$ cat src/rtl/sentinel_pkg.sv
// Shared constants and types for the Sentinel lock initiator.
//   SEG_* / STATUS_*  : display and status codes the lock can present
//   SENTINEL_KEY      : key the lock accepts
//   resp_class_t      : classification of a synchronized (seg, status) pair
//   init_state_t      : initiator FSM states
//   classify()        : maps a (seg, status) pair onto resp_class_t
package sentinel_pkg;
  localparam logic [7:0] SEG_LOCKED   = 8'hC7;
  localparam logic [7:0] SEG_VERIFIED = 8'hC1;
  localparam logic [7:0] SEG_OFF      = 8'hFF;
  localparam logic [7:0] STATUS_GLOW  = 8'hFF;
  localparam logic [7:0] STATUS_DARK  = 8'h00;
  localparam logic [7:0] SENTINEL_KEY = 8'hB6;

  typedef enum logic [1:0] {VER, LOCK, OFF, BAD} resp_class_t;

  typedef enum logic [2:0] {IDLE, DRIVE, SAMPLE, REPORT, LOCKOUT} init_state_t;

  function automatic resp_class_t classify(input logic [7:0] seg, input logic [7:0] status);
    if (seg == SEG_VERIFIED && status == STATUS_GLOW) return VER;
    if (seg == SEG_LOCKED   && status == STATUS_DARK) return LOCK;
    if (seg == SEG_OFF      && status == STATUS_DARK) return OFF;
    return BAD;
  endfunction
endpackage

$ cat src/rtl/sentinel_auth_initiator_if.sv
// Bundle between a controller and the Sentinel initiator.
//   master : controller side (drives start/key_in/clear_lockout and the lock response)
//   slave  : initiator side (drives key toward the lock and the attempt status)
interface sentinel_auth_initiator_if #(parameter int MAX_FAILS = 3);
  localparam int FCW = $clog2(MAX_FAILS + 1);

  logic           start;
  logic [7:0]     key_in;
  logic           clear_lockout;
  logic [7:0]     seg_in;
  logic [7:0]     status_in;
  logic [7:0]     key_out;
  logic           key_valid;
  logic           busy;
  logic           done;
  logic           pass;
  logic           fault;
  logic           lockout;
  logic [FCW-1:0] fail_count;

  modport master (
    output start, key_in, clear_lockout, seg_in, status_in,
    input  key_out, key_valid, busy, done, pass, fault, lockout, fail_count
  );

  modport slave (
    input  start, key_in, clear_lockout, seg_in, status_in,
    output key_out, key_valid, busy, done, pass, fault, lockout, fail_count
  );
endinterface

$ cat src/rtl/sentinel_resp_sync.sv
// Brings the lock's display and status buses into the clk domain through
// 2-flop synchronizers and classifies the synchronized pair every cycle.
//   clk, rst   : clock, async active-high reset
//   seg_in     : lock display code (async)
//   status_in  : lock status array (async)
//   cls        : classification of the synchronized pair
module sentinel_resp_sync
  import sentinel_pkg::*;
(
  input  logic        clk,
  input  logic        rst,
  input  logic [7:0]  seg_in,
  input  logic [7:0]  status_in,
  output resp_class_t cls
);
  logic [1:0][7:0] seg_pipe, st_pipe;

  always_ff @(posedge clk or posedge rst) begin
    if (rst) begin
      seg_pipe <= '0;
      st_pipe  <= '0;
    end else begin
      seg_pipe <= {seg_pipe[0], seg_in};
      st_pipe  <= {st_pipe[0], status_in};
    end
  end

  assign cls = classify(seg_pipe[1], st_pipe[1]);
endmodule

$ cat src/rtl/sentinel_auth_initiator.sv
// Initiator for the Sentinel lock port: drives a captured key, waits for the
// lock to settle, confirms a stable VER/LOCK response (or times out), reports
// the result and enforces a failed-attempt lockout.
//   clk, rst : clock, async active-high reset
//   bus      : slave side of sentinel_auth_initiator_if (control, key, response, status)
module sentinel_auth_initiator
  import sentinel_pkg::*;
#(
  parameter int SETTLE_CYCLES  = 4,
  parameter int CONFIRM_CYCLES = 3,
  parameter int TIMEOUT_CYCLES = 16,
  parameter int MAX_FAILS      = 3
) (
  input  logic                     clk,
  input  logic                     rst,
  sentinel_auth_initiator_if.slave bus
);
  localparam int FCW = $clog2(MAX_FAILS + 1);
  localparam int SW  = $clog2(SETTLE_CYCLES) + 1;
  localparam int CW  = $clog2(CONFIRM_CYCLES) + 1;
  localparam int TW  = $clog2(TIMEOUT_CYCLES) + 1;

  init_state_t    state, nstate;
  resp_class_t    cls, prev_cls;
  logic [7:0]     key_q;
  logic [SW-1:0]  settle_cnt;
  logic [CW-1:0]  conf_cnt;
  logic [TW-1:0]  tmo_cnt;
  logic [FCW-1:0] fail_q, fail_inc;
  logic           pass_q, fault_q;
  logic           conf_hit, conf_last, tmo_last;

  sentinel_resp_sync u_sync (
    .clk       (clk),
    .rst       (rst),
    .seg_in    (bus.seg_in),
    .status_in (bus.status_in),
    .cls       (cls)
  );

  // A hit is a valid verdict matching the previous cycle's; the last hit
  // accepts the result. Confirmation wins over timeout in the same cycle.
  assign conf_hit  = (cls == VER || cls == LOCK) && (cls == prev_cls);
  assign conf_last = conf_hit && (conf_cnt == CW'(CONFIRM_CYCLES - 1));
  assign tmo_last  = (tmo_cnt == TW'(TIMEOUT_CYCLES - 1));
  assign fail_inc  = (fail_q == FCW'(MAX_FAILS)) ? fail_q : fail_q + 1'b1;

  always_comb begin
    nstate = state;
    case (state)
      IDLE:    if (bus.start) nstate = DRIVE;
      DRIVE:   if (settle_cnt == SW'(SETTLE_CYCLES - 1)) nstate = SAMPLE;
      SAMPLE:  if (conf_last || tmo_last) nstate = REPORT;
      REPORT:  nstate = (fail_q == FCW'(MAX_FAILS)) ? LOCKOUT : IDLE;
      LOCKOUT: if (bus.clear_lockout) nstate = IDLE;
      default: nstate = IDLE;
    endcase
  end

  always_ff @(posedge clk or posedge rst) begin
    if (rst) begin
      state      <= IDLE;
      prev_cls   <= BAD;
      key_q      <= '0;
      settle_cnt <= '0;
      conf_cnt   <= '0;
      tmo_cnt    <= '0;
      fail_q     <= '0;
      pass_q     <= 1'b0;
      fault_q    <= 1'b0;
    end else begin
      state    <= nstate;
      prev_cls <= cls;
      case (state)
        IDLE: if (bus.start) begin
          key_q      <= bus.key_in;
          pass_q     <= 1'b0;
          fault_q    <= 1'b0;
          settle_cnt <= '0;
        end
        DRIVE: begin
          settle_cnt <= settle_cnt + 1'b1;
          conf_cnt   <= '0;
          tmo_cnt    <= '0;
        end
        SAMPLE: begin
          tmo_cnt  <= tmo_cnt + 1'b1;
          conf_cnt <= conf_hit ? conf_cnt + 1'b1 : '0;
          // Result registers load on entry to REPORT so they are valid with done.
          if (conf_last) begin
            pass_q <= (cls == VER);
            fail_q <= (cls == VER) ? '0 : fail_inc;
          end else if (tmo_last) begin
            fault_q <= 1'b1;
            fail_q  <= fail_inc;
          end
        end
        LOCKOUT: if (bus.clear_lockout) fail_q <= '0;
        default: ;
      endcase
    end
  end

  // Status outputs decode the state register so reset clears them at once.
  assign bus.key_valid  = (state == DRIVE) || (state == SAMPLE);
  assign bus.key_out    = bus.key_valid ? key_q : 8'h00;
  assign bus.busy       = bus.key_valid || (state == REPORT);
  assign bus.done       = (state == REPORT);
  assign bus.lockout    = (state == LOCKOUT);
  assign bus.pass       = pass_q;
  assign bus.fault      = fault_q;
  assign bus.fail_count = fail_q;
endmodule

$ cat src/flat_wrapper.sv
// flat-port wrapper written by rule: the top's interface ports become plain ports
module sentinel_auth_initiator_flat import sentinel_pkg::*;
#(
  parameter int SETTLE_CYCLES  = 4,
  parameter int CONFIRM_CYCLES = 3,
  parameter int TIMEOUT_CYCLES = 16,
  parameter int MAX_FAILS      = 3
)
  (clk, rst, bus_start, bus_key_in, bus_clear_lockout, bus_seg_in, bus_status_in, bus_key_out, bus_key_valid, bus_busy, bus_done, bus_pass, bus_fault, bus_lockout, bus_fail_count);
  sentinel_auth_initiator_if #(.MAX_FAILS(MAX_FAILS)) bus_i ();
  input  logic clk;
  input  logic rst;
  input wire logic [$bits(bus_i.start)-1:0] bus_start;
  input wire logic [$bits(bus_i.key_in)-1:0] bus_key_in;
  input wire logic [$bits(bus_i.clear_lockout)-1:0] bus_clear_lockout;
  input wire logic [$bits(bus_i.seg_in)-1:0] bus_seg_in;
  input wire logic [$bits(bus_i.status_in)-1:0] bus_status_in;
  output wire logic [$bits(bus_i.key_out)-1:0] bus_key_out;
  output wire logic [$bits(bus_i.key_valid)-1:0] bus_key_valid;
  output wire logic [$bits(bus_i.busy)-1:0] bus_busy;
  output wire logic [$bits(bus_i.done)-1:0] bus_done;
  output wire logic [$bits(bus_i.pass)-1:0] bus_pass;
  output wire logic [$bits(bus_i.fault)-1:0] bus_fault;
  output wire logic [$bits(bus_i.lockout)-1:0] bus_lockout;
  output wire logic [$bits(bus_i.fail_count)-1:0] bus_fail_count;
  assign bus_i.start = bus_start;
  assign bus_i.key_in = bus_key_in;
  assign bus_i.clear_lockout = bus_clear_lockout;
  assign bus_i.seg_in = bus_seg_in;
  assign bus_i.status_in = bus_status_in;
  assign bus_key_out = bus_i.key_out;
  assign bus_key_valid = bus_i.key_valid;
  assign bus_busy = bus_i.busy;
  assign bus_done = bus_i.done;
  assign bus_pass = bus_i.pass;
  assign bus_fault = bus_i.fault;
  assign bus_lockout = bus_i.lockout;
  assign bus_fail_count = bus_i.fail_count;
  sentinel_auth_initiator #(.SETTLE_CYCLES(SETTLE_CYCLES), .CONFIRM_CYCLES(CONFIRM_CYCLES), .TIMEOUT_CYCLES(TIMEOUT_CYCLES), .MAX_FAILS(MAX_FAILS)) u_core (.clk(clk), .rst(rst), .bus(bus_i));
endmodule
$ cat config.mk
export PLATFORM = asap7
export DESIGN_NAME = sentinel_auth_initiator_flat
export DESIGN_NICKNAME = d
export VERILOG_FILES = /design/src/rtl/sentinel_pkg.sv /design/src/rtl/sentinel_auth_initiator_if.sv /design/src/rtl/sentinel_resp_sync.sv /design/src/rtl/sentinel_auth_initiator.sv /design/src/flat_wrapper.sv
export SDC_FILE = /design/constraint.sdc
export NUM_CORES = 1
export LEC_CHECK = 0
export BUFFER_PORTS_ARGS = -buffer_cell BUFx4_ASAP7_75t_R
export CAP_MARGIN = 10
export CORE_MARGIN = 1
export CORE_UTILIZATION = 45
export CORNER = BC
export DETAILED_ROUTE_END_ITERATION = 8
export PLACE_DENSITY_LB_ADDON = 0.05
export SLEW_MARGIN = 30
export SYNTH_ARGS = -nofsm -noshare
export SYNTH_HDL_FRONTEND = slang
export SYNTH_SLANG_ARGS = --single-unit
$ cat constraint.sdc
# times in ps, capacitances in fF
create_clock -name clk -period 230 [get_ports clk]
set_clock_uncertainty 10 [all_clocks]
set_input_delay 11.5 -clock clk [delete_from_list [all_inputs] [get_ports clk]]
set_output_delay 11.5 -clock clk [all_outputs]
set_load 0.5 [all_outputs]
$ cat asap7_excerpts/config.mk
# From asap7/config.mk (excerpt)
# The design's config.mk overrides what is set with ?=.
export DONT_USE_CELLS          = *x1p*_ASAP7* *xp*_ASAP7*
export DONT_USE_CELLS          += SDF* ICG*
export IO_PLACER_H             ?= M4
export IO_PLACER_V             ?= M5
export MIN_ROUTING_LAYER       ?= M2
export MIN_CLK_ROUTING_LAYER   ?= M4
export MAX_ROUTING_LAYER       ?= M7
$ cat asap7_excerpts/tech.lef
# From asap7/lef/asap7_tech_1x_201209.lef (excerpt)
LAYER M1
  TYPE ROUTING ;
  DIRECTION VERTICAL ;
  PITCH 0.036 ;
  WIDTH 0.018 ;
END M1
LAYER M2
  TYPE ROUTING ;
  DIRECTION HORIZONTAL ;
  WIDTH 0.018 ;
  PITCH 0.045 0.036 ;
END M2
LAYER M3
  TYPE ROUTING ;
  DIRECTION VERTICAL ;
  PITCH 0.036 ;
  WIDTH 0.018 ;
END M3
LAYER M4
  TYPE ROUTING ;
  DIRECTION HORIZONTAL ;
  PITCH 0.048 ;
  WIDTH 0.024 ;
END M4
LAYER M5
  TYPE ROUTING ;
  DIRECTION VERTICAL ;
  PITCH 0.048 ;
  WIDTH 0.024 ;
END M5
LAYER M6
  TYPE ROUTING ;
  DIRECTION HORIZONTAL ;
  PITCH 0.064 ;
  WIDTH 0.032 ;
END M6
LAYER M7
  TYPE ROUTING ;
  DIRECTION VERTICAL ;
  PITCH 0.064 ;
  WIDTH 0.032 ;
  TYPE ROUTING ;
  DIRECTION VERTICAL ;
END M7
# From asap7/lef/asap7sc7p5t_28_R_1x_220121a.lef (excerpt)
SITE asap7sc7p5t
  CLASS CORE ;
  SIZE 0.054 BY 0.270 ;
END asap7sc7p5t
$ cat asap7_excerpts/setRC.tcl
# From asap7/setRC.tcl (excerpt)
# Resistance in kohm and capacitance in fF, per um of wire. Final timing uses extracted values instead.
set_layer_rc -layer M2 -resistance 4.62311E-02 -capacitance 1.84542E-01
set_layer_rc -layer M3 -resistance 3.63251E-02 -capacitance 1.53955E-01
set_layer_rc -layer M4 -resistance 2.03083E-02 -capacitance 1.89434E-01
set_layer_rc -layer M5 -resistance 1.93005E-02 -capacitance 1.71593E-01
set_layer_rc -layer M6 -resistance 1.18619E-02 -capacitance 1.76146E-01
set_layer_rc -layer M7 -resistance 1.25311E-02 -capacitance 1.47030E-01
set_wire_rc -signal -resistance 3.23151E-02 -capacitance 1.73323E-01
set_wire_rc -clock -resistance 5.13971E-02 -capacitance 1.44549E-01
$ cat asap7_excerpts/cells.lib
/* Excerpt of the cell library that the flow read, with its values unchanged. It holds, for a
   selection of cell families, the type with the most instances after synthesis (run 1). Some cells
   of the worst setup path after synthesis (run 1) are included. Delay tables are given for some
   arcs of that path, cut to the rows and columns near its slews and loads. Of an arc's conditions,
   only those that set its delay on the path are kept. Units and nominal conditions, the same in
   each file, are given once. Other cells, attributes and tables are omitted. */
/* asap7/lib/NLDM/asap7sc7p5t_AO_RVT_FF_nldm_211120.lib.gz */
library (asap7sc7p5t_AO_RVT_FF_nldm_211120) {
  delay_model : table_lookup;
  capacitive_load_unit (1,ff);
  leakage_power_unit : "1pW";
  time_unit : "1ps";
  voltage_unit : "1V";
  nom_temperature : 0;
  nom_voltage : 0.77;
  operating_conditions (PVT_0P77V_0C) {
    process : 1;
    temperature : 0;
    voltage : 0.77;
  }
  lu_table_template (delay_template_7x7_x1) {
    variable_1 : input_net_transition;
    variable_2 : total_output_net_capacitance;
  }
  cell (AO21x2_ASAP7_75t_R) {
    area : 0.10206;
    pin (Y) {
      direction : output;
      function : "(A1 * A2) + (B)";
      max_capacitance : 92.16;
      timing () {
        related_pin : "B";
        timing_sense : positive_unate;
        timing_type : combinational;
        when : "(!A1 * A2)";
        cell_rise (delay_template_7x7_x1) {
          index_1 ("5, 10");
          index_2 ("1.44, 2.88");
          values ( \
            "11.8225, 14.0856", \
            "13.3961, 15.6574" \
          );
        }
      }
    }
    pin (A1) {
      direction : input;
      capacitance : 0.619635;
    }
    pin (A2) {
      direction : input;
      capacitance : 0.635558;
    }
    pin (B) {
      direction : input;
      capacitance : 0.635811;
    }
  }
}
/* asap7/lib/NLDM/asap7sc7p5t_INVBUF_RVT_FF_nldm_220122.lib.gz */
library (asap7sc7p5t_INVBUF_RVT_FF_nldm_211120) {
  cell (INVx1_ASAP7_75t_R) {
    area : 0.04374;
    leakage_power () {
      value : 32.6162;
    }
    pin (Y) {
      direction : output;
      function : "!A";
      max_capacitance : 46.08;
    }
    pin (A) {
      direction : input;
      capacitance : 0.683716;
    }
  }
}
/* asap7/lib/NLDM/asap7sc7p5t_OA_RVT_FF_nldm_211120.lib.gz */
library (asap7sc7p5t_OA_RVT_FF_nldm_211120) {
  cell (OA21x2_ASAP7_75t_R) {
    area : 0.10206;
    leakage_power () {
      value : 118.393;
    }
    pin (Y) {
      direction : output;
      function : "(A1 * B) + (A2 * B)";
      max_capacitance : 92.16;
    }
    pin (A1) {
      direction : input;
      capacitance : 0.618357;
    }
    pin (A2) {
      direction : input;
      capacitance : 0.64849;
    }
    pin (B) {
      direction : input;
      capacitance : 0.636321;
    }
  }
}
/* asap7/lib/NLDM/asap7sc7p5t_SIMPLE_RVT_FF_nldm_211120.lib.gz */
library (asap7sc7p5t_SIMPLE_RVT_FF_nldm_250407) {
  lu_table_template (delay_template_7x7) {
    variable_1 : input_net_transition;
    variable_2 : total_output_net_capacitance;
  }
  cell (AND4x1_ASAP7_75t_R) {
    area : 0.10206;
    pin (Y) {
      direction : output;
      function : "(A * B * C * D)";
      max_capacitance : 46.08;
      timing () {
        related_pin : "C";
        timing_sense : positive_unate;
        timing_type : combinational;
        cell_rise (delay_template_7x7) {
          index_1 ("10, 20, 40");
          index_2 ("0.72, 1.44");
          values ( \
            "21.9798, 24.868", \
            "23.4164, 26.2972", \
            "25.615, 28.5882" \
          );
        }
      }
    }
    pin (A) {
      direction : input;
      capacitance : 0.65759;
    }
    pin (B) {
      direction : input;
      capacitance : 0.613859;
    }
    pin (C) {
      direction : input;
      capacitance : 0.612111;
    }
    pin (D) {
      direction : input;
      capacitance : 0.630056;
    }
  }
  cell (NAND2x1_ASAP7_75t_R) {
    area : 0.08748;
    cell_leakage_power : 73.0228;
    leakage_power () {
      value : 73.0228;
    }
    pin (Y) {
      direction : output;
      function : "(!A) + (!B)";
      max_capacitance : 46.08;
    }
    pin (A) {
      direction : input;
      capacitance : 1.07898;
    }
    pin (B) {
      direction : input;
      capacitance : 1.08055;
    }
  }
  cell (OR3x2_ASAP7_75t_R) {
    area : 0.10206;
    pin (Y) {
      direction : output;
      function : "(A) + (B) + (C)";
      max_capacitance : 92.16;
      timing () {
        related_pin : "C";
        timing_sense : positive_unate;
        timing_type : combinational;
        cell_rise (delay_template_7x7) {
          index_1 ("5, 10, 20");
          index_2 ("2.88, 5.76");
          values ( \
            "14.7455, 18.8078", \
            "16.3105, 20.375", \
            "19.055, 23.1142" \
          );
        }
      }
    }
    pin (A) {
      direction : input;
      capacitance : 0.654571;
    }
    pin (B) {
      direction : input;
      capacitance : 0.613134;
    }
    pin (C) {
      direction : input;
      capacitance : 0.643408;
    }
  }
}
/* asap7/lib/NLDM/asap7sc7p5t_SEQ_RVT_FF_nldm_220123.lib */
library (asap7sc7p5t_SEQ_RVT_FF_nldm_220123) {
  lu_table_template (delay_template_7x7) {
    variable_1 : input_net_transition;
    variable_2 : total_output_net_capacitance;
  }
  cell (DFFASRHQNx1_ASAP7_75t_R) {
    area : 0.37908;
    leakage_power () {
      value : 190.671;
    }
    pin (QN) {
      direction : output;
      function : "IQN";
      max_capacitance : 46.08;
      timing () {
        related_pin : "CLK";
        timing_sense : non_unate;
        timing_type : rising_edge;
        cell_rise (delay_template_7x7) {
          index_1 ("5, 10");
          index_2 ("1.44, 2.88");
          values ( \
            "40.4758, 46.3054", \
            "42.001, 47.8334" \
          );
        }
      }
    }
    pin (CLK) {
      direction : input;
      capacitance : 0.503152;
    }
    pin (D) {
      direction : input;
      capacitance : 0.623429;
    }
    pin (RESETN) {
      direction : input;
      capacitance : 0.802909;
    }
    pin (SETN) {
      direction : input;
      capacitance : 1.16446;
    }
    ff (IQN,IQNN) {
      clear : "!SETN";
      clocked_on : "CLK";
      next_state : "!D";
      preset : "!RESETN";
    }
  }
}
# == Word-level counts from Yosys, hierarchy flattened ==
# Cells that the tools add are included.
# classes
n_bitwise,0
n_mul,0
muxes,36
n_reduce_logical,22
shift,0
addsub,4
magnitude_cmp,0
eq_ne,22
div,0
# op_table
op,n
8-bit == test (second input constant),4
2-bit two-way mux,11
3-bit two-way mux,7
3-bit one-hot mux with 5 select lines,1
3-bit by 2-bit == test with 1-bit output (second input constant),4
3-bit one-hot mux with 2 select lines,2
1-bit two-way mux,10
5-bit one-hot mux with 2 select lines,1
8-bit logical NOT,1
8-bit two-way mux,1
2-bit by 1-bit inequality test with 1-bit output (second input constant),4
4-bit AND reduction,2
2-bit nonzero test,4
3-bit by 1-bit adder with 3-bit output (second input constant),2
2-bit inequality test (second input constant),3
3-bit AND reduction,2
5-bit by 1-bit adder with 5-bit output (second input constant),1
5-bit by 4-bit == test with 1-bit output (second input constant),1
1-bit logical AND,5
1-bit logical OR,4
1-bit one-hot mux with 2 select lines,2
2-bit one-hot mux with 2 select lines,1
2-bit AND reduction,2
3-bit by 1-bit == test with 1-bit output (second input constant),1
8 further kinds,8
# word_totals
input_bits,28
output_inout_bits,16
word_cells,97
latch_bits,0
ramBits,0
n_memories,0
rom_bits,0
regBits,60

# == Logic depth before layout (Yosys ltp) ==
# Gate-level depths: netlist (run 1).
# depth
depth_word,16
depth_mapped,8
depth_no_buf,6

# == By module ==
# Synthesis (run 1) repeated with hierarchy kept, for this count alone.
# unflattened
hier_cells,219
hier_area_um2,35.677
# modules_own_cells
module,area_per_inst_um2,seq_area_each_um2,cells_per_inst,instances
sentinel_auth_initiator,20.893,10.614,146,1
sentinel_resp_sync,14.784,12.131,73,1

# == Least setup slack after synthesis (run 1) ==
# No wires, ideal clock.
# synth_timing
kind,flip-flop to flip-flop
startpoint,register u_core.u_sync.st_pipe[10] (netlist name)
endpoint,register u_core.state[0]
slack_ps,36.8
period_less_slack_ps,193.2
arrival_time_ps,168.6
stages_incl_launch_ff,7
cell_sequence,DFFASRHQNx1 -> AND4x1 -> AND4x2 -> AND4x1 -> OR3x2 -> AND4x1 -> AO21x2
# synth_via
elab_chain_len,15
# synth_lines
element,line,source
from (decl),sentinel_resp_sync.sv:16,"logic [1:0][7:0] seg_pipe, st_pipe;"
from (signal assigned),sentinel_resp_sync.sv:24,"st_pipe <= {st_pipe[0], status_in};"
8-bit logical NOT,"sentinel_pkg.sv:21, sentinel_pkg.sv:22",
1-bit logical AND,sentinel_pkg.sv:22,if (seg == SEG_OFF && status == STATUS_DARK) return OFF;
1-bit two-way mux (2 in series),sentinel_pkg.sv:22,
1-bit two-way mux,sentinel_pkg.sv:21,if (seg == SEG_LOCKED && status == STATUS_DARK) return LOCK;
2-bit two-way mux,sentinel_pkg.sv:23,return BAD;
2-bit two-way mux,sentinel_pkg.sv:22,
2-bit two-way mux *,sentinel_pkg.sv:21,
2-bit by 1-bit == test with 1-bit output or 2-bit logical NOT (tied branches),sentinel_auth_initiator.sv:43,assign conf_hit = (cls == VER || cls == LOCK) && (cls == prev_cls);
1-bit logical OR,sentinel_auth_initiator.sv:43,
1-bit logical AND *,sentinel_auth_initiator.sv:43,
1-bit logical AND *,sentinel_auth_initiator.sv:44,assign conf_last = conf_hit && (conf_cnt == CW'(CONFIRM_CYCLES - 1));
1-bit logical OR *,sentinel_auth_initiator.sv:53,SAMPLE: if (conf_last || tmo_last) nstate = REPORT;
2-bit by 1-bit inequality test with 1-bit output (no line) *,--,
4-bit AND reduction (no line) *,--,
to (signal assigned),sentinel_auth_initiator.sv:72,state <= nstate;
to (decl),sentinel_auth_initiator.sv:23,"init_state_t state, nstate;"
# Mark *: on every way between the ends. The rest lies on a longest branch, timed or not. The select of a mux whose other input is x is not followed.
# A chain may end at the register's enable or synchronous reset.

# == Worst setup path after layout (run 1) ==
# layout_timing
startpoint,register u_core.state[0]
endpoint,output bus_key_out[4]
# layout_via
elab_chain_len,3
# layout_lines
element,line,source
3-bit by 1-bit == test with 1-bit output or 3-bit by 2-bit == test with 1-bit output (tied branches),sentinel_auth_initiator.sv:105,assign bus.key_valid = (state == DRIVE) || (state == SAMPLE);
1-bit logical OR *,sentinel_auth_initiator.sv:105,
8-bit two-way mux *,sentinel_auth_initiator.sv:106,assign bus.key_out = bus.key_valid ? key_q : 8'h00;
to (decl),flat_wrapper.sv:18,output wire logic [$bits(bus_i.key_out)-1:0] bus_key_out;
# Mark *: on every way between the ends. The rest lies on a longest branch, timed or not.

# == The excerpt's cells in the synthesized netlist (run 1) ==
# synth_cell_usage
lib_cell,n,total_area_um2
DFFASRHQNx1,60,22.745
INVx1,37,1.618
OA21x2,18,1.837
NAND2x1,18,1.575
AND4x1,6,0.612
AO21x2,1,0.102
OR3x2,1,0.102
types not in the excerpt (23),82,8.311
all cells,223,36.902

# == Worst setup path after synthesis (run 1), arc by arc ==
# No wires, ideal clock.
# synth_path_start
kind,flip-flop to flip-flop
launch_clock_arrival_ps,0.0
# synth_arcs
lib_cell,pins,edge_in_out,input_slew_ps,output_load_fF,arc_delay_ps
DFFASRHQNx1,CLK -> QN,rise -> rise,0.0,1.73,40.1
AND4x1,D -> Y,rise -> rise,20.3,0.61,22.8
AND4x2,C -> Y,rise -> rise,9.8,4.22,32.5
AND4x1,D -> Y,rise -> rise,20.6,0.63,22.9
OR3x2,C -> Y,rise -> rise,10.2,2.92,16.4
AND4x1,C -> Y,rise -> rise,11.5,0.63,21.8
AO21x2,B -> Y,rise -> rise,9.9,0.62,12.1
# synth_capture
arrival_time_ps,168.6
t_required_ps,205.3
slack_ps,36.8

==> flow_metrics.py, run 1 <==
metrics = {
    "run_status": {
        "outcome": "finished clean",
    },
    "die": {
        "row_count": 33,
        "start_util_pct": 45.9,
        "dieArea_um2": 122,
        "placeableCoreArea_um2": 80.4,
        "io_pins": 44,
        "die_y_um": 11.1,
        "die-width_um": 11.1,
    },
    "cells_and_area": {
        "antenna_cells": 0,
        "drive_gt1_share_pct": 44.6,
        "area_growth_pct": 46.5,
        "fillers": 389,
        "fin_nets": 460,
        "final_cells": 503,
    },
    "setup_path": {
        "end_kind": "primary output",
        "cp.buffers_inverters": 2,
        "crit_type": "reg2out",
        "cp.arrival_ps": 190,
        "cp_top_family": "flip-flops",
        "cpMaxStageDelayCell": "DFFASRHQNx1",
        "critPathRequiredTime_ps": 209,
        "slowest_delay_ps": 48,
        "crit_chain": "XOR2x2, NAND2x1, BUFx6f, NOR2x1, BUFx4",
        "start_kind": "register",
        "cp.depth": 5,
        "cp_max_fo": 12,
        "reg2reg_depth": 7,
    },
    "clock_tree": {
        "htreeDepth": 3,
        "clkLatencyLatePin_ps": 46,
        "root_buffer": "BUFx2",
        "clkTransAtPathRegs_ps": 26,
        "clk_path_buf_depth": 2,
        "post_cts_resized": 0,
        "cts.sinks": 60,
        "cts_inserted_buffers": 9,
        "cts_tree": "built",
    },
    "placed_design": {
        "io_buffers": 43,
        "dpl.cell_count": 388,
        "gp_congestion": 0.525,
        "dp_hpwl_um": 423,
    },
    "sta": {
        "fin_crit_sh_pct": 92.1,
        "tightest_slew_ps": 108,
        "fmax_mhz": 4720,
        "slew_violations": 0,
        "finalCriticalPeriod_ps": 212,
        "hold_violations": 0,
        "setup_violations": 0,
        "fin_tns_setup_ps": 0,
        "rsz0062_at_grt": "no",
        "slew_headroom_pct": 66.3,
        "whs_ps": 2.97,
    },
    "min_path": {
        "hold_path.class": "in2async",
    },
    "global_route": {
        "grt_max_degree": 32,
        "track_usage_pct": 7.56,
        "grt_pass1_wl_mm": 1.18,
        "first_global_vias": 2760,
        "overflow": 0,
    },
    "drt": {
        "routedWlPerCell_um": 1.37,
        "drt_iter0_drc": 69,
        "routed-via-count": 2726,
        "avgViaCountPerCell": 5.42,
        "drt_wl_total_um": 689,
        "drt_pre_antenna_iters": 4,
        "drc": 0,
        "drt.antenna.violating_nets": 0,
    },
    "power_and_ir_drop": {
        "leakagePower_nw": 25.3,
        "p_per_area_nw_per_um2": 25500,
        "power_mw": 1.38,
        "ir_drop_uv": 7660,
    },
    "synthesis": {
        "ys_types": 30,
        "syn_inst": 223,
        "yosys.area.top_type": "DFFASRHQNx1",
        "synthTopCellsByArea": "DFFASRHQNx1 62%, OA21x2 5.0%, INVx1 4.4%",
        "ys_ff_latch": 60,
        "yosys_warnings": 1,
        "synth_area_per_cell_um2": 0.165,
        "synth_area_um2": 36.9,
        "synth_seq_area_share_pct": 61.6,
        "synth_top_area_share_pct": 61.6,
    },
    "run": {
        "drv_cap": 0,
    },
}
-- where the power goes --
part           switching, mW  total, mW  internal (mW)
combinational          0.293      0.668          0.375
clock                  0.165      0.238         0.0731
sequential            0.0541      0.476          0.422
total                  0.512       1.38          0.870
-- state kept, by name (all words and copies together) (netlist names) --
| register | count |
|---|---|
| u_core.u_sync.seg_pipe | 16 |
| u_core.u_sync.st_pipe | 16 |
| u_core.key_q | 8 |
| u_core.tmo_cnt | 5 |
| u_core.conf_cnt | 3 |
| u_core.settle_cnt | 3 |
| u_core.state | 3 |
| u_core.bus.fail_count | 2 |
| u_core.prev_cls | 2 |
| u_core.bus.fault | 1 |
| u_core.bus.pass | 1 |
-- area by class of cell --
class / instances / area, um^2 / share of cell area (%)
repair buffers: 147 / 12.2 / 22.6
tie cells: 60 / 2.62 / 4.85
clock buffers: 9 / 0.656 / 1.21
inverters: 37 / 1.63 / 3.02
multi-input cells: 117 / 11.7 / 21.6
well taps: 66 / 1.92 / 3.56
clock inverters: 7 / 0.612 / 1.13
flip-flops and latches: 60 / 22.7 / 42.1
-- path summary, 6_finish.rpt --
kind / start / endpoint / slack, ps
max in group asynchronous: rst / u_core.u_sync.st_pipe[13] / 142
max: u_core.state[0] / bus_key_out[4] / 18
min: rst / u_core.key_q[5] / 3
min in group clk: bus_seg_in[6] / u_core.u_sync.seg_pipe[6] / 5
min reg2reg: u_core.u_sync.st_pipe[2] / u_core.u_sync.st_pipe[10] / 19
max reg2reg: u_core.state[2] / u_core.bus.fail_count[1] / 19
-- metrics by stage --
step                setup slack, ps  util (%)  area (um^2)
finish                         18.2      67.3         54.1
global route                   11.1      67.3         54.1
CTS                            5.14      67.1         53.9
detailed placement             27.1      56.7         45.5
global placement               29.1      56.7         45.5
floorplan                      36.8         -         39.5
-- placed cells by master (no fill, tap or decap), drive strengths merged, types with 7 or more instances in the layout --
master,count
AND4,7
OA21,18
AND3,11
BUF,156
NOR2,17
INV,44
DFFASRHQN,60
TIEHI,60
AO21,14
NAND2,19
-- what timing repair did --
item	CTS	global route
setup buffers	2	2
endpoints found under the hold margin	61	0
setup endpoints to repair	9	8
hold buffers	95	0
-- logic make-up (layout without fill, tap and decap cells) --
group,Yosys count,after routing,share of synthesized area (%)
simple gates,68,68,17.5
flops,60,60,61.6
compound gates,48,48,13.7
buf+inv,45,200,6.64
other cells,1,60,0.119
xor+xnor,1,1,0.435
-- layer usage --
layer  part of all wire [%]  vias to the layer above  global-route usage (%)  wire length (um)
M7                        0                        -                       0                 0
M6                        0                        0                       0                 0
M5                      4.8                        0                    3.48                33
M4                      7.1                       35                    2.66                49
M3                       55                      122                    17.1               379
M2                       33                     1489                    13.6               226
M1                        -                     1080                       -                 -
-- synthesized netlist by cell type (all sizes together) --
| cell | number |
|---|---|
| AND2 | 3 |
| AND3 | 11 |
| AND4 | 7 |
| AND5 | 1 |
| AO21 | 14 |
| AO221 | 1 |
| AO32 | 2 |
| AOI21 | 5 |
| BUF | 8 |
| DFFASRHQN | 60 |
| INV | 37 |
| NAND2 | 19 |
| NOR2 | 17 |
| NOR3 | 1 |
| OA21 | 18 |
| OA211 | 1 |
| OA22 | 1 |
| OAI21 | 4 |
| OAI22 | 2 |
| OR2 | 2 |
| OR3 | 5 |
| OR4 | 2 |
| TIEHI | 1 |
| XOR2 | 1 |
-- worst reg2reg max path, delay by kind of cell (launching register included) --
kind	cells	stage delay, ps
AO/OA/AOI/OAI	2	37
buffers and inverters	1	22
AND/OR/NAND/NOR	4	73
flip-flops	1	58
Note: power is estimated with default switching activity, not from simulation.
==> run 2, diff against run 1 <==
--- a/config.mk
+++ b/config.mk
@@ -7,6 +7,7 @@
 export LEC_CHECK = 0
 export BUFFER_PORTS_ARGS = -buffer_cell BUFx4_ASAP7_75t_R
 export CAP_MARGIN = 10
+export CORE_ASPECT_RATIO = 0.6
 export CORE_MARGIN = 1
 export CORE_UTILIZATION = 45
 export CORNER = BC
==> flow_metrics.py, run 2 (synthesis gave the netlist of run 1 again) <==
metrics = {
    "power_and_ir_drop": {
        "ir_drop_uv": 8770,
        "power_switching_mw": 0.493,
        "comb_power_share_pct": 45.8,
        "leakagePower_nw": 25.6,
        "p_per_area_nw_per_um2": 26700,
        "p_int_mw": 0.946,
        "swShare_pct": 34.2,
        "p_seq_share_pct": 33.5,
        "p_clk_share_pct": 20.7,
    },
    "drt": {
        "drt_wl_total_um": 693,
        "drt_iter0_drc": 67,
        "drt.antenna.violating_nets": 0,
        "drt_pre_antenna_iters": 3,
        "routedWlPerCell_um": 1.43,
        "routed-via-count": 2724,
        "avgViaCountPerCell": 5.62,
        "drc": 0,
    },
    "clock_tree": {
        "clkLatencyLatePin_ps": 45,
        "cts_inserted_buffers": 9,
        "cts_tree": "built",
        "clk_path_buf_depth": 2,
        "root_buffer": "BUFx4",
        "htreeDepth": 3,
        "post_cts_resized": 0,
        "clkTransAtPathRegs_ps": 15,
        "cts.sinks": 60,
    },
    "placed_design": {
        "dpl.cell_count": 374,
        "io_buffers": 43,
        "gp_congestion": 0.525,
        "dp_hpwl_um": 451,
        "placed_area_um2": 45.2,
        "preCtsSetupSlack_ps": 29.4,
    },
    "die": {
        "io_pins": 44,
        "die_y_um": 9.01,
        "start_util_pct": 46.9,
        "die-width_um": 13.7,
        "placeableCoreArea_um2": 78.7,
        "row_count": 25,
        "dieArea_um2": 123,
    },
    "sta": {
        "finalCriticalPeriod_ps": 221,
        "fin_tns_setup_ps": 0,
        "tightest_slew_ps": 108,
        "fin_ws_ps": 8.72,
        "rsz0062_at_grt": "no",
        "slew_violations": 0,
        "fmax_mhz": 4520,
        "fin_crit_sh_pct": 96.2,
        "hold_violations": 0,
        "slew_headroom_pct": 66.2,
        "setup_violations": 0,
    },
    "cells_and_area": {
        "area_growth_pct": 46.0,
        "top_regs": "u_core.u_sync.seg_pipe (16), u_core.u_sync.st_pipe (16), u_core.key_q (8)",
        "drive_gt1_share_pct": 44.4,
        "fillers": 425,
        "final_common_cell": "BUFx2",
        "antenna_cells": 0,
        "regArea_um2": 22.7,
        "fin_nets": 459,
        "final_cell_mix": "95 x BUFx2, 60 x DFFASRHQNx1, 60 x TIEHIx1, 52 x BUFx4, 36 x INVx1",
        "finish.instance_area_um2": 53.9,
        "fin_util_pct": 68.4,
        "final_cells": 485,
        "multiInputGateArea_um2": 11.7,
    },
    "setup_path": {
        "critPathRequiredTime_ps": 209,
        "r2r_slack_ps": 22,
        "r2r_end": "u_core.key_q[7]",
        "cp_max_fo": 11,
        "end_kind": "primary output",
        "start_kind": "register",
        "regToRegStartpoint": "u_core.state[0]",
        "reg2reg_depth": 6,
        "cp.arrival_ps": 200,
        "crit_type": "reg2out",
    },
    "min_path": {
        "hold_depth": 5,
        "hold_path.class": "in2reg",
        "hp-start": "bus_clear_lockout",
        "min_to": "u_core.state[2]",
    },
    "run_status": {
        "outcome": "finished clean",
    },
    "global_route": {
        "grt_max_degree": 27,
        "grt_pass1_wl_mm": 1.16,
        "first_global_vias": 2564,
        "overflow": 0,
        "track_usage_pct": 7.52,
    },
    "run": {
        "drv_cap": 0,
    },
}
## run 2: what timing repair did
item | in CTS | in global routing
hold endpoints to repair | 55 | 0
setup buffers | 2 | 0
endpoints found under the setup margin | 8 | 0
hold buffers | 94 | 0
## run 2: area by class of cell
class	count	share of cell area (%)
repair buffers	146	22.4
inverters	37	3.03
clock inverters	3	0.460
flip-flops and latches	60	42.2
tie cells	60	4.87
multi-input cells	117	21.7
clock buffers	12	2.60
well taps	50	2.71
## run 2: worst max path at each step
| stage | startpoint | endpoint | cells after the start |
|---|---|---|---|
| after CTS | u_core.state[2] | bus_key_out[6] | 4 |
| after detailed placement | u_core.conf_cnt[1] | u_core.state[0] | 6 |
| final | u_core.state[2] | bus_key_out[6] | 4 |
| after global placement | u_core.u_sync.st_pipe[12] | u_core.state[0] | 6 |
| after floorplan | u_core.u_sync.st_pipe[10] | u_core.state[0] | 6 |
| after global routing | u_core.state[2] | bus_key_out[6] | 4 |
## run 2: critical path, stage by stage (launching register included)
cell	delay, ps
DFFASRHQNx1	60
NAND2x1	32
BUFx3	29
NOR2x1	10
BUFx4	19
## run 2: metal layers
| layer | up-vias | global-route usage, % | wire length, um |
|---|---|---|---|
| M1 | 1077 | - | - |
| M2 | 1489 | 17.4 | 296 |
| M3 | 119 | 13.5 | 315 |
| M4 | 39 | 3.13 | 45 |
| M5 | 0 | 3.10 | 35 |
| M6 | 0 | 0 | 0 |
| M7 | - | 0 | 0 |
## run 2: power groups by stage
| stage | clock network (mW) | logic, mW | registers, mW |
|---|---|---|---|
| 2_1_floorplan | 0 | 0.433 | 0.482 |
| 5_1_grt | 0.313 | 0.693 | 0.487 |
| 6_report | 0.298 | 0.659 | 0.482 |
| 3_3_place_gp | 0 | 0.577 | 0.498 |
| 3_5_place_dp | 0 | 0.578 | 0.499 |
| 4_1_cts | 0.303 | 0.661 | 0.482 |
## run 2: through the flow
stage | hold WS [ps] | power (mW)
global route | 1.19 | 1.49
floorplan | -8.47 | 0.915
finish | 1.69 | 1.44
global placement | 7.74 | 1.07
detailed placement | 7.78 | 1.08
CTS | 0.224 | 1.45
==> run 3, diff against run 2 <==
--- a/config.mk
+++ b/config.mk
@@ -5,6 +5,7 @@
 export SDC_FILE = /design/constraint.sdc
 export NUM_CORES = 1
 export LEC_CHECK = 0
+export ABC_AREA = 1
 export BUFFER_PORTS_ARGS = -buffer_cell BUFx4_ASAP7_75t_R
 export CAP_MARGIN = 10
 export CORE_ASPECT_RATIO = 0.6
@@ -13,6 +14,7 @@
 export CORNER = BC
 export DETAILED_ROUTE_END_ITERATION = 8
 export PLACE_DENSITY_LB_ADDON = 0.05
+export SKIP_LAST_GASP = 1
 export SLEW_MARGIN = 30
 export SYNTH_ARGS = -nofsm -noshare
 export SYNTH_HDL_FRONTEND = slang
==> flow_metrics.py, run 3 <==
metrics = {
    "run_status": {
        "outcome": "finished clean",
    },
    "clock_tree": {
        "root_buffer": "BUFx4",
        "cts_inserted_buffers": 9,
        "cts.sinks": 60,
        "clkLatencyLatePin_ps": 48,
        "htreeDepth": 3,
        "clk_path_buf_depth": 2,
        "cts_tree": "built",
        "clkTransAtPathRegs_ps": 19,
    },
    "setup_path": {
        "slowest_delay_ps": 52,
        "reg2reg_depth": 12,
        "crit_chain": "NAND2x1, NOR2x1, NAND2x2, INVx2, NAND2x2, NAND3x1, AOI21x1, AOI21x1, AOI21x1, BUFx6f, AOI21x1, NOR2x1",
        "crit_type": "reg2reg",
        "regToRegStartpoint": "u_core.u_sync.st_pipe[12]",
        "r2r_end": "u_core.bus.fail_count[0]",
        "end_kind": "register",
        "start_kind": "register",
        "r2r_slack_ps": 0.5,
        "cp.buffers_inverters": 2,
        "critPathRequiredTime_ps": 253,
        "cpMaxStageDelayCell": "DFFASRHQNx1",
        "critPathMostFrequentCell": "AOI21x1",
        "cp.arrival_ps": 253,
        "cp_top_family": "simple AND/OR/NAND/NOR gates",
        "cp_max_fo": 3,
    },
    "run": {
        "drv_cap": 0,
    },
    "synthesis": {
        "synth_area_um2": 40.3,
        "synth_area_per_cell_um2": 0.150,
        "synth_most_common_cell": "DFFASRHQNx1",
        "synth_async_sr_flop_share_pct": 100,
        "ys_types": 24,
        "synth_ff_type": "DFFASRHQNx1",
        "syn_inst": 269,
        "synth_top_area_share_pct": 56.4,
        "yosys_warnings": 1,
        "yosys-top-cells-count": "60 x DFFASRHQNx1, 47 x INVx1, 45 x NOR2x1",
        "yosys.area.top_type": "DFFASRHQNx1",
        "synth_seq_area_share_pct": 56.4,
        "ys_ff_latch": 60,
        "synthTopCellsByArea": "DFFASRHQNx1 56%, NOR2x1 9.8%, NAND2x1 6.7%",
    },
    "power_and_ir_drop": {
        "power_mw": 1.49,
        "leakagePower_nw": 29.5,
        "ir_drop_uv": 6480,
        "p_per_area_nw_per_um2": 24800,
    },
    "drt": {
        "routed-via-count": 2998,
        "drc": 0,
        "drt_pre_antenna_iters": 2,
        "routedWlPerCell_um": 1.39,
        "drt.antenna.violating_nets": 0,
        "drt_iter0_drc": 65,
        "avgViaCountPerCell": 5.42,
        "drt_wl_total_um": 766,
    },
    "sta": {
        "setup_violations": 0,
        "rsz0062_at_grt": "yes",
        "fin_crit_sh_pct": 99.8,
        "tightest_slew_ps": 92.4,
        "fmax_mhz": 4360,
        "slew_violations": 0,
        "slew_headroom_pct": 71.1,
        "fin_tns_setup_ps": 0,
        "finalCriticalPeriod_ps": 229,
        "hold_violations": 0,
    },
    "die": {
        "die_y_um": 9.33,
        "placeableCoreArea_um2": 85.3,
        "dieArea_um2": 133,
        "die-width_um": 14.2,
        "row_count": 26,
        "start_util_pct": 47.3,
        "io_pins": 44,
    },
    "cells_and_area": {
        "fillers": 434,
        "area_growth_pct": 49.1,
        "drive_gt1_share_pct": 43.7,
        "antenna_cells": 0,
        "final_common_cell": "BUFx2",
        "regArea_um2": 22.7,
        "fin_nets": 524,
        "top_regs": "u_core.u_sync.seg_pipe (16), u_core.u_sync.st_pipe (16), u_core.key_q (8)",
        "final_cell_mix": "95 x BUFx2, 60 x DFFASRHQNx1, 60 x TIEHIx1, 52 x BUFx4, 45 x NOR2x1",
        "multiInputGateArea_um2": 14.9,
    },
    "global_route": {
        "overflow": 0,
        "grt_pass1_wl_mm": 1.28,
        "grt_max_degree": 28,
        "track_usage_pct": 7.68,
        "first_global_vias": 2793,
    },
    "placed_design": {
        "gp_congestion": 0.528,
        "dp_hpwl_um": 470,
        "io_buffers": 43,
    },
    "min_path": {
        "hold_path.class": "in2reg",
        "hp-start": "bus_status_in[2]",
        "hold_depth": 5,
        "min_to": "u_core.u_sync.st_pipe[2]",
    },
}
run 3: changes by cell type after synthesis, sizes merged, moves of 6 or more:
cell	delta
OA21	-14
NOR2	+35
AND2	+7
NAND2	+19
AND4	-6
INV	+18
run 3: timing repair:
action,4_1_cts,5_1_grt
hold endpoints to repair,50,0
pin swaps,2,5
gates resized for setup,5,2
setup endpoints to repair,10,14
setup buffers,7,7
hold buffers,95,0
run 3: metal layers:
layer,global-route usage (%),share of wire (%),wire (um),vias up
M5,2.46,2.9,22,0
M2,18.0,41,313,1588
M6,0,0,0,0
M7,0,0,0,-
M4,4.39,13,97,23
M1,-,-,-,1209
M3,13.3,43,333,178
run 3: worst max-delay path by stage:
stage,start,endpoint,slack [ps],cells after the start
detailed placement,u_core.u_sync.seg_pipe[9],u_core.bus.fail_count[1],1,12
global route,u_core.u_sync.st_pipe[11],u_core.bus.fail_count[1],-9,12
floorplan,u_core.u_sync.seg_pipe[8],u_core.bus.fail_count[0],6,12
CTS,u_core.u_sync.seg_pipe[9],u_core.bus.fail_count[1],-0.2,12
finish,u_core.u_sync.st_pipe[12],u_core.bus.fail_count[0],0.5,12
global placement,u_core.u_sync.seg_pipe[12],u_core.bus.fail_count[1],4,11
run 3: through the flow:
stage / utilization, % / area, um^2 / setup WS (ps) / std cells / hold slack [ps]
final: 70.5 / 60.1 / 0.508 / 553 / 3.47
after CTS: 69.6 / 59.4 / -0.180 / 547 / 2.07
after global routing: 70.5 / 60.1 / -8.71 / 553 / 1.67
after floorplan: - / 42.9 / 6.23 / 328 / -8.47
after global placement: 57.9 / 49.4 / 4.18 / 429 / 7.73
after detailed placement: 57.9 / 49.4 / 0.969 / 429 / 7.78
run 3: tightest hold or removal path, delay by kind of cell:
family / cells / cell delay [ps]
buffers and inverters: 5 / 63
run 3: cells by family (layout without fill, tap and decap cells):
logic type             after synthesis  count (layout)  share of synthesized area, %
other                                1              60                         0.108
DFF                                 60              60                          56.4
and+or+nand+nor                    112             112                          26.7
AOI/OAI and AO/OA                   38              38                          10.0
buffers and inverters               58             231                          6.80
run 3: power by group:
group,switching (mW),leakage [nW],internal (mW)
combinational,0.330,21.2,0.359
sequential,0.0654,6.94,0.413
clock,0.179,1.42,0.145
total,0.574,29.5,0.917
run 3: final cells by class:
| cell class | instances | area share [%] |
|---|---|---|
| Clock buffer | 10 | 1.92 |
| Clock inverter | 6 | 2.09 |
| Inverter | 55 | 4.37 |
| Multi-Input combinational cell | 150 | 24.8 |
| Sequential cell | 60 | 37.8 |
| Tap cell | 52 | 2.52 |
| Tie cell | 60 | 4.37 |
| Timing Repair Buffer | 160 | 22.1 |
